===== src/rtl/alu_arbiter.sv =====
// alu_arbiter: arbitrates two requesters onto one shared combinational ALU.
// Each accepted request runs IDLE -> EXEC -> RESP. The operands are driven to
// the ALU in EXEC. The result is registered at the end of EXEC and presented
// in RESP until the consumer accepts it.
// Ports:
//   clk, reset          - clock, synchronous active-high reset
//   reqN_valid/a/b/op   - requester N operation (N = 0, 1)
//   reqN_ready          - accept strobe, combinational, IDLE only
//   alu_a/alu_b/alu_op  - operands and opcode to the shared ALU (registered)
//   alu_z/alu_zero      - combinational ALU result
//   resp_*              - response channel; resp_ready is the consumer accept
module alu_arbiter #(
  parameter int unsigned W = 32
) (
  input  logic         clk,
  input  logic         reset,
  input  logic         req0_valid,
  input  logic [W-1:0] req0_a,
  input  logic [W-1:0] req0_b,
  input  logic [2:0]   req0_op,
  output logic         req0_ready,
  input  logic         req1_valid,
  input  logic [W-1:0] req1_a,
  input  logic [W-1:0] req1_b,
  input  logic [2:0]   req1_op,
  output logic         req1_ready,
  output logic [W-1:0] alu_a,
  output logic [W-1:0] alu_b,
  output logic [2:0]   alu_op,
  input  logic [W-1:0] alu_z,
  input  logic         alu_zero,
  output logic         resp_valid,
  output logic         resp_id,
  output logic [W-1:0] resp_z,
  output logic         resp_zero,
  output logic         resp_err,
  input  logic         resp_ready
);

  typedef enum logic [1:0] {StIdle, StExec, StResp} state_e;

  state_e       state_q, state_d;
  logic         rr_q;
  logic         grant_id_q;
  logic         grant_id;
  logic [W-1:0] a_q, b_q;
  logic [2:0]   op_q;
  logic         resp_id_q;
  logic [W-1:0] resp_z_q;
  logic         resp_zero_q;
  logic         resp_err_q;
  logic         op_legal;

  always_comb begin
    op_legal = 1'b0;
    unique case (op_q)
      3'b000, 3'b001, 3'b010, 3'b110, 3'b111: op_legal = 1'b1;
      default:                                op_legal = 1'b0;
    endcase
  end

  // Ready is only ever raised in IDLE. The if/else chain keeps it one-hot.
  always_comb begin
    state_d    = state_q;
    req0_ready = 1'b0;
    req1_ready = 1'b0;
    grant_id   = 1'b0;
    unique case (state_q)
      StIdle: begin
        if (!reset) begin
          if (req0_valid && (!req1_valid || !rr_q)) begin
            req0_ready = 1'b1;
            grant_id   = 1'b0;
            state_d    = StExec;
          end else if (req1_valid) begin
            req1_ready = 1'b1;
            grant_id   = 1'b1;
            state_d    = StExec;
          end
        end
      end
      StExec: state_d = StResp;
      StResp: begin
        if (resp_ready) state_d = StIdle;
      end
      default: state_d = StIdle;
    endcase
  end

  always_ff @(posedge clk) begin
    if (reset) begin
      state_q     <= StIdle;
      rr_q        <= 1'b0;
      grant_id_q  <= 1'b0;
      a_q         <= '0;
      b_q         <= '0;
      op_q        <= '0;
      resp_id_q   <= 1'b0;
      resp_z_q    <= '0;
      resp_zero_q <= 1'b0;
      resp_err_q  <= 1'b0;
    end else begin
      state_q <= state_d;
      // Operands are sampled only on the grant cycle. They then hold until the
      // next grant, so the ALU inputs never toggle outside EXEC.
      if (req0_ready || req1_ready) begin
        grant_id_q <= grant_id;
        a_q        <= grant_id ? req1_a  : req0_a;
        b_q        <= grant_id ? req1_b  : req0_b;
        op_q       <= grant_id ? req1_op : req0_op;
      end
      if (state_q == StExec) begin
        resp_id_q   <= grant_id_q;
        resp_z_q    <= op_legal ? alu_z    : '0;
        resp_zero_q <= op_legal ? alu_zero : 1'b1;
        resp_err_q  <= !op_legal;
      end
      // Favour the other requester once this response is consumed.
      if (state_q == StResp && resp_ready) begin
        rr_q <= ~resp_id_q;
      end
    end
  end

  assign alu_a      = a_q;
  assign alu_b      = b_q;
  assign alu_op     = op_q;
  assign resp_valid = (state_q == StResp);
  assign resp_id    = resp_id_q;
  assign resp_z     = resp_z_q;
  assign resp_zero  = resp_zero_q;
  assign resp_err   = resp_err_q;

endmodule

===== config.mk =====
export PLATFORM = asap7
export DESIGN_NAME = alu_arbiter
export DESIGN_NICKNAME = d
export VERILOG_FILES = /design/src/rtl/alu_arbiter.sv
export SDC_FILE = /design/constraint.sdc
export NUM_CORES = 1
export LEC_CHECK = 0
export BUFFER_PORTS_ARGS = -buffer_cell BUFx2_ASAP7_75t_R
export CAP_MARGIN = 0
export CORE_ASPECT_RATIO = 0.9
export CORE_MARGIN = 1.2
export CORE_UTILIZATION = 30
export CORNER = BC
export CTS_CLUSTER_SIZE = 40
export DETAILED_ROUTE_END_ITERATION = 12
export HOLD_SLACK_MARGIN = 8.0
export PLACE_DENSITY_LB_ADDON = 0.3
export SLEW_MARGIN = 20
export SYNTH_ARGS = -nofsm -noshare
export SYNTH_HDL_FRONTEND = slang
export SYNTH_SLANG_ARGS = --single-unit

===== constraint.sdc =====
# times in ps, capacitances in fF
create_clock -name clk -period 170 [get_ports clk]
set_input_delay 17 -clock clk [delete_from_list [all_inputs] [get_ports clk]]
set_output_delay 17 -clock clk [all_outputs]
set_load 10 [all_outputs]

* Word level (Yosys, flattened, before mapping)
Index checks and enable logic that the tools add are counted.
** Storage, ports and cells
- Output and inout port bits :: 105
- Logic and storage cells :: 47
- Input port bits :: 172
- Flip-flop bits (word level) :: 106
** Cells by class
- Equality and inequality tests :: 8
- Reductions and logical operators :: 11
- Muxes and demuxes :: 17
- Bitwise operators :: 1
** Operator list (number)
- 2-to-1 mux 32 bit :: 3
- 2-to-1 mux 1 bit :: 9
- equality test 3 bit, second input constant :: 2
- 2-to-1 mux 2 bit :: 3
- one-hot mux 2 bit (3 select lines) :: 1
- OR reduction 5 bit :: 1
- equality test 3 x 1 -> 1 bit, second input constant :: 1
- equality test 3 x 2 -> 1 bit, second input constant :: 1
- logical NOT 1 bit :: 3
- logical NOT 3 bit :: 1
- 2-to-1 mux 3 bit :: 1
- != test 3 bit, second input constant :: 1
- equality test 2 x 1 -> 1 bit, second input constant :: 1
- equality test 2 bit, second input constant :: 1
- logical AND 1 bit :: 2
- logical NOT 2 bit :: 1
- logical OR 1 bit :: 2
- != test 2 x 1 -> 1 bit, second input constant :: 1
- AND reduction 2 bit :: 1
- inverter 1 bit :: 1

* Longest topological paths before layout
Gate-level depths: netlist of run 1.
- Word-level depth :: 7
- Gate-level depth with buffers :: 8
- Gate-level depth less buffers :: 5

* Worst setup path before layout of run 1
OpenSTA, ideal clock, no wires.
- Path kind :: register to register
- Start :: register state_q[1]
- End :: register a_q[0] (netlist: alu_a[0])
- Arrival :: 175.2 ps
- Required time :: 154.8 ps
- Path buffers :: 3
- Setup time :: 15.2 ps
- Stages on the path, launching flop included :: 9
- Period minus slack after synthesis :: 190.4 ps
- Path slack :: -20.4 ps
- Cell sequence :: DFFHQNx1 -> BUFx6f -> NAND2x1 -> OR4x2 -> INVx3 -> BUFx6f -> BUFx12f -> AO21x1 -> OA211x2
** Between the ends
- Longest elaborated chain between the ends :: 3
- Elaborated cells between the ends (all ways) :: 5
- Those cells by class :: mux (3); reduce/logical (2)
** Ends and longest elaborated chain
- start, declared :: RTL line 42 : state_e state_q, state_d;
- start signal, assigned :: RTL line 92 : state_q <= StIdle;
- start signal, assigned :: RTL line 103 : state_q <= state_d;
- logical NOT 2 bit * :: RTL line 68 : unique case (state_q)
- 2-to-1 mux 1 bit * :: RTL line 68
- net req1_ready :: RTL line 26 : output logic req1_ready,
- 2-to-1 mux 32 bit / logical OR 1 bit (equally long branches) :: RTL line 108, 106
- end signal, assigned :: RTL line 108 : a_q <= grant_id ? req1_a : req0_a;
- end, declared :: RTL line 46 : logic [W-1:0] a_q, b_q;
The timed path passes the listed nets; every way through them passes the cells marked *.
A chain may end at the register's enable or synchronous reset.

* Final worst setup path of run 1
- Start :: register rr_q
- End :: output port req1_ready
** Between the ends
- Longest elaborated chain between the ends :: 6
** Ends and longest elaborated chain
- start, declared :: RTL line 43 : logic rr_q;
- start signal, assigned :: RTL line 120 : rr_q <= ~resp_id_q;
- logical NOT 1 bit :: RTL line 71 : if (req0_valid && (!req1_valid || !rr_q)) begin
- logical OR 1 bit :: RTL line 71
- logical AND 1 bit :: RTL line 71
- 2-to-1 mux 1 bit :: RTL line 71
- 2-to-1 mux 1 bit :: RTL line 70 : if (!reset) begin
- 2-to-1 mux 1 bit :: RTL line 68
- end, declared :: RTL line 26
Every way passes these cells.

==> results of run 1 <==
[path summary, 6_finish.rpt]
| kind | from | end | slack, ps |
|---|---|---|---|
| setup / recovery | rr_q | req1_ready | -27 |
| hold / removal | req1_op[2] | alu_op[2] | 10 |
| setup reg to reg | rr_q | alu_a[18] | -20 |
| hold reg to reg | resp_zero | resp_zero | 42 |
[flip-flops by register name (all words and copies together), names as in the netlist]
name        flops
alu_a          32
alu_b          32
alu_op          3
grant_id_q      1
resp_err        1
resp_id         1
resp_z         32
resp_zero       1
rr_q            1
state_q         2
[kinds of logic (layout without fill, tap and decap cells)]
logic type,count (synthesis),after routing
and+or+nand+nor,178,178
buffers and inverters,161,795
DFF,106,106
AOI/OAI and AO/OA,177,177
[worst max-delay path: stages, from the launching register on]
cell,delay (ps)
DFFHQNx1,41
AND2x2,17
OR4x2,34
INVx4,9
BUFx12f,13
BUFx12f,14
[layout by cell type, fill, tap and decap left out, types with 21 or more instances in the layout]
| cell | n |
|---|---|
| BUFx3 | 21 |
| DFFHQNx1 | 106 |
| AO32x1 | 32 |
| OA211x2 | 70 |
| BUFx2 | 607 |
| AND2x2 | 96 |
| INVx1 | 105 |
| NAND2x1 | 67 |
| BUFx6f | 31 |
| AO21x1 | 69 |
[final cells by class]
cell class              count  area, um^2
inverters                 110        4.93
fillers                  1202         112
flip-flops and latches    106        30.9
clock inverters             7        1.37
multi-input cells         355        34.8
repair buffers            669        52.9
well taps                 108        3.15
clock buffers               9       0.919
[per-layer routing]
metal / up-vias / wire length, um
M2: 4065 / 961
M7: - / 0
M4: 140 / 346
M1: 3288 / -
M5: 0 / 132
M3: 621 / 1160
M6: 0 / 0
[power breakdown]
group | total [uW] | switching, uW | internal [uW]
Sequential | 1110 | 53.4 | 1060
Clock | 538 | 372 | 166
Combinational | 1170 | 604 | 567
[stage by stage]
step	power, uW	TNS [ps]	area [um^2]
6_report	2820	-1254	129
3_3_place_gp	2090	-376	97.8
2_1_floorplan	1850	-597	74.7
3_5_place_dp	2090	-483	97.8
5_1_grt	2900	-1823	129
4_1_cts	2740	-1323	119
[timing repair]
item | in CTS | in global routing
endpoints found under the setup margin | 69 | 104
setup buffers | 9 | 3
resized for setup | 45 | 17
gates cloned | 6 | 5
hold buffers | 205 | 129
pin swaps | 15 | 25
hold endpoints to repair | 104 | 67
==> results.md, run 1 <==
* Placeable core area at ~240 um^2
* Sequential element share of the synthesized area at approximately 42%
* FF-to-FF path depth at 8
* Complex-gate fraction of the synthesized area at roughly 25%
* Largest family of logic cells by synthesized area: compound AO/OA/AOI/OAI gates
* Clock Skew at ~3.2 ps
* Setup repair after global routing missed its margin: true
* M2 capacity usage during global routing at about a fifth
* Clk Latency, worst-skew pair at 51 ps
* Cell count after synthesis at approximately 620
* Failing checks: negative setup slack
* Utilization of the core after routing at between 50 and 60%
* Hold WC Path Type: in -> reg
* Synth area leader: DFFHQNx1
* Synth top area cells: DFFHQNx1 (42%), AND2x2 (12%), OA211x2 (11%), AO21x1 (8.1%), NAND2x1 (8.1%)
* Layout cell share with drive strength beyond 1 at 68.9%
* Run status: complete, but fails checks
* Kind of critical path: reg -> out
* Avg Cell Area, Syn at 0.120 um^2
* Total of buffers placed on input and output ports at between 200 and 300
* Die footprint at around 330 um^2
* Fin Hold WS at between 9 and 10 ps
* H-tree Lvls at 3
* Number of register bits inferred by synthesis at 106
* Cell area after synthesis at between 70 and 80 um^2
* Starting density of the core at 30.9%
* Final worst-path cycle share at 116%
* Xor and xnor fraction of the mapped netlist area at 0%
* Area added between synthesis and finish at 73.3%
* Yosys cell types at 21
* Detailed-route wire length at ~2600 um
* Die Span X at about 19 um
* Reg clk slew, reported paths at 23 ps
* Most common library cells after synthesis: INVx1 (109), DFFHQNx1 (106), AND2x2 (100), OA211x2 (70)
* Via density at about 6
* Slew at the pin with the worst max-slew slack at between 80 and 90 ps
* Worst-path fanout max at 2
* Total DRC errors in the routed layout at 0
* Synth top area share at between 40% and 50%
* Library cell with the highest instance count after synthesis: INVx1
* Vertical extent of the die at roughly 17 um
* Ys async rst share at 0%
* Element type at the critical path start: flip-flop
* Worst slack, placed at -9.65 ps
* Top flip-flop cell by instance count after synthesis: DFFHQNx1
* M4 routing resource usage after global routing at under 10%
* Average detailed-routed wire length per instance at 1.91 um
* Tot GR Track Use at ~8.6%
* Simple-gate portion of the synthesized area at about a fifth
* Pre-Repair DR Iteration Count at 4
* Min Clock Period, post-route at around 200 ps
* Routed via count at ~8100
* Antenna diode instance count at 0
* Estimated wirelength of the detail-placed design at around 1600 um
* Global placement routability congestion at 0.551
* Element type at the critical path end: output port
* Num ports at between 200 and 300
* Pin count of the biggest net entering global routing at 63
* Data arrival time of the critical path at 180 ps
* Number of clock buffers inserted by TritonCTS at 9
* Global-route wire length before repair at about 3700 um
* Number of failing setup endpoints in the final timing report at between 100 and 150
* Root Buffer: BUFx4
* Total power divided by cell area at between 20000 and 25000 mW/mm^2
* Max-cap violations at 0
* Detailed Route Iter0 Violations at 177
* M3 track demand over resource in global routing at around 15%
* Worst ir drop on vdd at 0.00908 V
* Number of placement rows at 54
* Number of clock sinks seen by CTS at about 110
* Number of slew-limit violations in the final report at 0
* Leak Pwr at around 0.086 uW
* Post-synthesis adder-cell area fraction at 0%
* Busiest grt layer: M2
* Vias in the first global route at 7159
* Instance count after placement with tap cells included at slightly below 1000
* Total number of nets in the final design at about 1400
* Total congestion overflow at 0
* Data required time of the worst path at approximately 150 ps
* Top achievable clock speed at between 5000 and 6000 MHz
* Hold violation total from the final report at 0
* TritonCTS clock tree: built
* Slew headroom at 71.9%
* Remaining antenna violation count at 0
* Final standard cell count with taps included and fillers excluded at between 1000 and 1500
* Total number of yosys warnings at 1
* Max Buffers Root-to-Sink at 2
* Cell depth of the worst hold path at 4
* Syn_nets at between 700 and 800
* Worst-case setup margin in the final layout at -27.4 ps
Power figures use the tool's default switching activity.
==> run 2: changes to the inputs <==
clock period = 185 ps   (was 170 ps; I/O delays follow)
==> results.md, run 2 (same netlist as run 1, synthesis figures left out) <==
* Run status: complete, but fails checks
* Failing checks: negative setup slack
* Detailed-route wire length at 2490 um (-4.2%)
* Tot GR Track Use at 8.18% (-0.40 points)
* Vertical extent of the die at 17.3 um (unchanged)
* Element type at the critical path end: output port
* Top achievable clock speed at approximately 5000 MHz
* Starting density of the core at 30.9% (unchanged)
* Remaining antenna violation count at 0 (unchanged)
* Number of placement rows at 54 (unchanged)
* Die Span X at 19.0 um (unchanged)
* Worst ir drop on vdd at 0.0102 V (+12%)
* Hold WC Path Type: in -> reg
* Fin Hold WS at 9.46 ps (-0.241 ps)
* Launch instance of the worst register-to-register path: rr_q
* Crit-path slowest cell: DFFHQNx1
* Data arrival time of the critical path at 180 ps (about the same)
* TritonCTS clock tree: built
* Data required time of the worst path at 167 ps (+14 ps)
* Launch instance of the worst min-delay path: req1_a[23]
* Sink of the worst hold path: alu_a[23]
* Num ports at 277 (unchanged)
* Clk Latency, worst-skew pair at 51 ps (about the same)
* Die footprint at 329 um^2 (unchanged)
* Detailed Route Iter0 Violations at 138 (-22%)
* Post-detailed-placement cell area at 96.6 um^2 (-1.3%)
* Cell depth of the worst hold path at 4 (unchanged)
* Worst path cell trace: AND2x2, OR4x2, INVx3, BUFx6f, BUFx12f
* Number of clock buffers inserted by TritonCTS at 9 (unchanged)
* Clock Skew at 3.01 ps (-0.210 ps)
* Max-cap violations at 0 (unchanged)
* Number of slew-limit violations in the final report at 0 (unchanged)
* Reg clk slew, reported paths at 25 ps (+2 ps)
* Max Buffers Root-to-Sink at 2 (unchanged)
* FF-to-FF path depth at 8 (unchanged)
* Routed via count at 7815 (-3.7%)
* Cell area after layout at 128 um^2 (-1.0%)
* Pin count of the biggest net entering global routing at 62 (-1.6%)
* Worst-case setup margin in the final layout at -13.9 ps (+13.4 ps)
* Fill cell instance count of the final layout at 1164 (-3.2%)
* Via density at 6.01 (+0.98%)
* Total power divided by cell area at 21200 mW/mm^2 (-3.1%)
* Layout cell share with drive strength beyond 1 at 67.1% (-1.9 points)
* Leak Pwr at 0.0896 uW (+4.3%)
* Critical path's largest stage delay at 40 ps (about the same)
* Most common cell after layout, fill and taps aside: BUFx2
* Hold violation total from the final report at 0 (unchanged)
* Element type at the critical path start: flip-flop
* Total of buffers placed on input and output ports at 276 (unchanged)
* Total number of nets in the final design at 1360 (-4.4%)
* Commonest cells after routing, fill and taps aside: BUFx2 (559), INVx1 (107), DFFHQNx1 (106)
* Final worst-path cycle share at 108%
* Area added between synthesis and finish at 71.6%
* Total congestion overflow at 0 (unchanged)
* Final total power at 2710 uW (-4.0%)
* Instance count after placement with tap cells included at 981 (-1.1%)
* Total DRC errors in the routed layout at 0 (unchanged)
* Number of clock sinks seen by CTS at 106 (unchanged)
* Kind of critical path: reg -> out
* Min Clock Period, post-route at 199 ps
* Antenna diode instance count at 0 (unchanged)
* Setup slack of the most critical reg-to-reg path at -11 ps (+8 ps)
* Pre-Repair DR Iteration Count at 4 (unchanged)
* Reg-to-Reg End: alu_b[9]
* Setup repair after global routing missed its margin: true
* Global placement routability congestion at 0.537 (-2.5%)
* Placeable core area at 241 um^2 (unchanged)
* Worst-path fanout max at 2 (unchanged)
* Global-route wire length before repair at 3510 um (-4.1%)
* H-tree Lvls at 3 (unchanged)
* Average detailed-routed wire length per instance at 1.92 um (+0.49%)
* Slew at the pin with the worst max-slew slack at 65.9 ps (-24.0 ps)
* Slew headroom at 79.4% (+7.5 points)
* Vias in the first global route at 7080 (-1.1%)
* Root Buffer: BUFx4
* Number of failing setup endpoints in the final timing report at 55 (-47%)
* Estimated wirelength of the detail-placed design at 1560 um (-5.0%)
* Final standard cell count with taps included and fillers excluded at 1301 (-4.6%)
[run 2: cell count changes in the layout (fill, tap and decap cells not counted), moves of 3 or more]
cell	before	now
BUFx24	0	3
BUFx6f	31	15
AND2x2	96	40
BUFx16f	0	3
AND2x4	4	60
BUFx2	607	559
[run 2: final cells by class]
cell class	instances	area (um^2)	share of cell area (%)
clock buffers	12	1.91	1.50
clock inverters	4	0.627	0.491
inverters	110	4.88	3.83
multi-input cells	355	38.0	29.7
flip-flops and latches	106	30.9	24.2
well taps	108	3.15	2.47
repair buffers	606	48.2	37.8
[run 2: report_power, final]
part | total (uW) | switching (uW) | internal (uW)
registers | 1020 | 48.6 | 970
logic | 1060 | 551 | 512
clock network | 624 | 331 | 293
total | 2710 | 930 | 1770
[run 2: critical path, delay by kind of cell, from the launching register on]
| family | cells | cell delay [ps] |
|---|---|---|
| simple gates | 2 | 51 |
| flops | 1 | 40 |
| buf+inv | 3 | 35 |
[run 2: worst max path at each step]
stage	start	to	depth (start not counted)
finish	rr_q	req1_ready	5
CTS	state_q[1]	req1_ready	5
floorplan	rr_q	alu_a[0]	7
global route	rr_q	req1_ready	5
detailed placement	rr_q	alu_a[16]	5
global placement	rr_q	alu_a[23]	5
[run 2: repair_timing]
action                                 4_1_cts  5_1_grt
pin swaps                                    2       12
setup buffers                                6        6
endpoints found under the hold margin      104       60
cloned                                       0        7
hold buffers                               202       84
setup endpoints to repair                    3       64
gates resized for setup                     15       83
[run 2: per-stage QoR]
step / setup WS [ps] / utilization (%) / setup TNS, ps
after floorplan: -1.08 / - / -9.73
after global placement: 1.79 / 40.1 / 0
after detailed placement: 2.16 / 40.1 / 0
after CTS: -16.5 / 47.7 / -58.4
after global routing: -20.8 / 53.0 / -577
final: -13.9 / 53.0 / -319
[run 2: layer usage]
layer  wire [um]  global-route usage, %  part of all wire, %
M5           137                   3.22                  5.5
M6             0                      0                    0
M3          1100                   14.7                   44
M4           332                   4.87                   13
M2           925                   17.7                   37
M7             0                      0                    0
==> run 3: changes to the inputs <==
ABC_AREA = 1   (was unset)
==> results.md, run 3 <==
* Run status: complete, but fails checks
* Failing checks: negative setup slack
* Cell area after synthesis at 91.0 um^2 (+22%)
* Tot GR Track Use at 8.15% (-0.029 points)
* Number of clock sinks seen by CTS at 106 (unchanged)
* Share of total power in sequential cells at 34.8% (-2.9 points)
* Top achievable clock speed at 4230 MHz (-16%)
* Hold WC Path Type: in -> reg
* Final worst-path cycle share at 128% (+20 points)
* Number of placement rows at 60 (+11%)
* Net switching component of the power at 1150 uW (+23%)
* Sequential element share of the synthesized area at 34.0% (-7.6 points)
* Flip-flop and latch area at 30.9 um^2 (unchanged)
* Setup repair after global routing missed its margin: true
* Data required time of the worst path at 236 ps (+70 ps)
* Total congestion overflow at 0 (unchanged)
* Ys async rst share at 0% (unchanged)
* Cell count after synthesis at 707 (+14%)
* Estimated wirelength of the detail-placed design at 1850 um (+19%)
* Final standard cell count with taps included and fillers excluded at 1608 (+24%)
* Logic gate share of total power at 47.0% (+7.7 points)
* Number of slew-limit violations in the final report at 0 (unchanged)
* Placeable core area at 297 um^2 (+23%)
* H-tree Lvls at 3 (unchanged)
* Syn_nets at 879 (+11%)
* Starting density of the core at 30.7% (-0.21 points)
* Synth top area cells: DFFHQNx1 (34%), OAI21x1 (21%), AOI21x1 (13%), NAND3x1 (12%), INVx1 (5.3%)
* Commonest cells after routing, fill and taps aside: BUFx2 (750), OAI21x1 (167), INVx1 (108)
* Combined area of the multi-input logic cells at 52.1 um^2 (+37%)
* Fill cell instance count of the final layout at 1335 (+15%)
* Reg clk slew, reported paths at 24 ps (about the same)
* Global placement routability congestion at 0.548 (+2.1%)
* Element type at the critical path start: flip-flop
* Routed via count at 9839 (+26%)
* Vias in the first global route at 8002 (+13%)
* Pre-Repair DR Iteration Count at 4 (unchanged)
* Average detailed-routed wire length per instance at 2.05 um (+6.8%)
* Slew headroom at 5.41% (-74 points)
* Total number of yosys warnings at 1 (unchanged)
* Clock Skew at 2.72 ps (-0.296 ps)
* Data arrival time of the critical path at 287 ps (+107 ps)
* Max-cap violations at 0 (unchanged)
* Area added between synthesis and finish at 77.7%
* Most common cell after layout, fill and taps aside: BUFx2
* Total internal power at 1710 uW (-3.6%)
* Yosys cell types at 21 (unchanged)
* Most common library cells after synthesis: OAI21x1 (167), INVx1 (111), DFFHQNx1 (106), AOI21x1 (102), NAND3x1 (67)
* Max Buffers Root-to-Sink at 2 (unchanged)
* Kind of critical path: reg -> reg
* Avg Cell Area, Syn at 0.129 um^2 (+7.5%)
* Launch instance of the worst min-delay path: req0_valid
* Min Clock Period, post-route at 236 ps (+37.4 ps)
* Setup slack of the most critical reg-to-reg path at -51 ps (-40 ps)
* Number of register bits inferred by synthesis at 106 (unchanged)
* Library cell with the highest instance count after synthesis: OAI21x1
* Worst slack, placed at 9.71 ps (+7.55 ps)
* Utilization of the core after routing at 54.5% (+1.5 points)
* Total DRC errors in the routed layout at 0 (unchanged)
* Worst-path fanout max at 54 (+52)
* Number of clock buffers inserted by TritonCTS at 9 (unchanged)
* Reg-to-Reg End: alu_b[25]
* Total number of nets in the final design at 1655 (+22%)
* Pin count of the biggest net entering global routing at 71 (+15%)
* Clock network power share at 18.2% (-4.9 points)
* Antenna diode instance count at 0 (unchanged)
* Number of failing setup endpoints in the final timing report at 63 (+15%)
* Synth top area share at 34.0% (-7.6 points)
* Die footprint at 393 um^2 (+19%)
* Num ports at 277 (unchanged)
* Hold violation total from the final report at 0 (unchanged)
* Instance count after placement with tap cells included at 1066 (+8.7%)
* Cell depth of the worst hold path at 4 (unchanged)
* Via density at 6.12 (+1.9%)
* Remaining antenna violation count at 0 (unchanged)
* TritonCTS clock tree: built
* Leak Pwr at 0.105 uW (+17%)
* Worst-case setup margin in the final layout at -51.3 ps (-37.4 ps)
* Detailed Route Iter0 Violations at 148 (+7.2%)
* Sink of the worst hold path: state_q[0]
* Fraction of power spent switching nets at 40.1% (+5.7 points)
* Top flip-flop cell by instance count after synthesis: DFFHQNx1
* Layout cell share with drive strength beyond 1 at 58.8% (-8.3 points)
* Launch instance of the worst register-to-register path: rr_q
* Synth area leader: DFFHQNx1
* Clk Latency, worst-skew pair at 50 ps (about the same)
* FF-to-FF path depth at 5 (-3)
* Worst ir drop on vdd at 0.00493 V (-52%)
* Vertical extent of the die at 18.9 um (+9.1%)
* Root Buffer: BUFx4
* Global-route wire length before repair at 4130 um (+18%)
* Die Span X at 20.8 um (+9.2%)
* Total of buffers placed on input and output ports at 276 (unchanged)
* Total power divided by cell area at 17700 mW/mm^2 (-17%)
* Element type at the critical path end: flip-flop
* Slew at the pin with the worst max-slew slack at 303 ps (+237 ps)
* Detailed-route wire length at 3290 um (+32%)
-- run 3: metal layers --
layer  share of wire (%)  wire, um  track usage [%]
M2                    34      1130             17.7
M3                    49      1600             14.9
M4                    12       381             4.60
M5                   5.3       176             2.99
M6                     0         0                0
M7                     0         0                0
-- run 3: layout make-up --
type / count / share of cell area, %
well taps: 120 / 2.16
multi-input cells: 424 / 32.2
inverters: 112 / 3.13
clock buffers: 11 / 0.758
clock inverters: 5 / 0.704
flip-flops and latches: 106 / 19.1
repair buffers: 830 / 41.9
-- run 3: how the worst max path moves through the flow --
stage	from	endpoint	depth (start not counted)
final	rr_q	alu_b[25]	5
after global routing	rr_q	alu_a[16]	5
after CTS	state_q[0]	req0_ready	6
after detailed placement	state_q[1]	alu_b[14]	5
after global placement	state_q[1]	alu_a[15]	5
after floorplan	state_q[1]	alu_b[13]	8
-- run 3: per-stage QoR --
stage               total power (uW)  TNS (ps)  area, um^2  hold WS (ps)
finish                          2860     -1447         162          10.1
global route                    2930     -1748         162          8.11
CTS                             2660     -43.0         135         -21.1
detailed placement              2030         0         114          34.9
global placement                2030         0         114          34.3
floorplan                       1760         0        91.0          20.0
-- run 3: logic make-up (layout without fill, tap and decap cells) --
group	after synthesis	count (layout)	synth area share, %
flops	106	106	34.0
compound gates	277	277	35.3
simple gates	147	147	19.8
buf+inv	177	958	10.9
-- run 3: power groups by stage --
stage / clock [uW] / combinational [uW] / sequential (uW)
4_1_cts: 532 / 1130 / 995
3_3_place_gp: 0 / 997 / 1030
5_1_grt: 550 / 1380 / 999
3_5_place_dp: 0 / 998 / 1030
2_1_floorplan: 0 / 738 / 1030
6_report: 519 / 1340 / 996
-- run 3: critical path: stages, from the launching register on --
cell and delay (ps):
DFFHQNx1 44, OAI21x1 20, BUFx24 29, NAND3x1 49
BUFx2 21, AOI21x1 8
-- run 3: what timing repair did --
action	CTS	global route
gates cloned	2	10
setup buffers	12	26
hold buffers	220	268
endpoints found under the hold margin	103	69
pin swaps	5	34
gates resized for setup	22	67
endpoints found under the setup margin	3	65
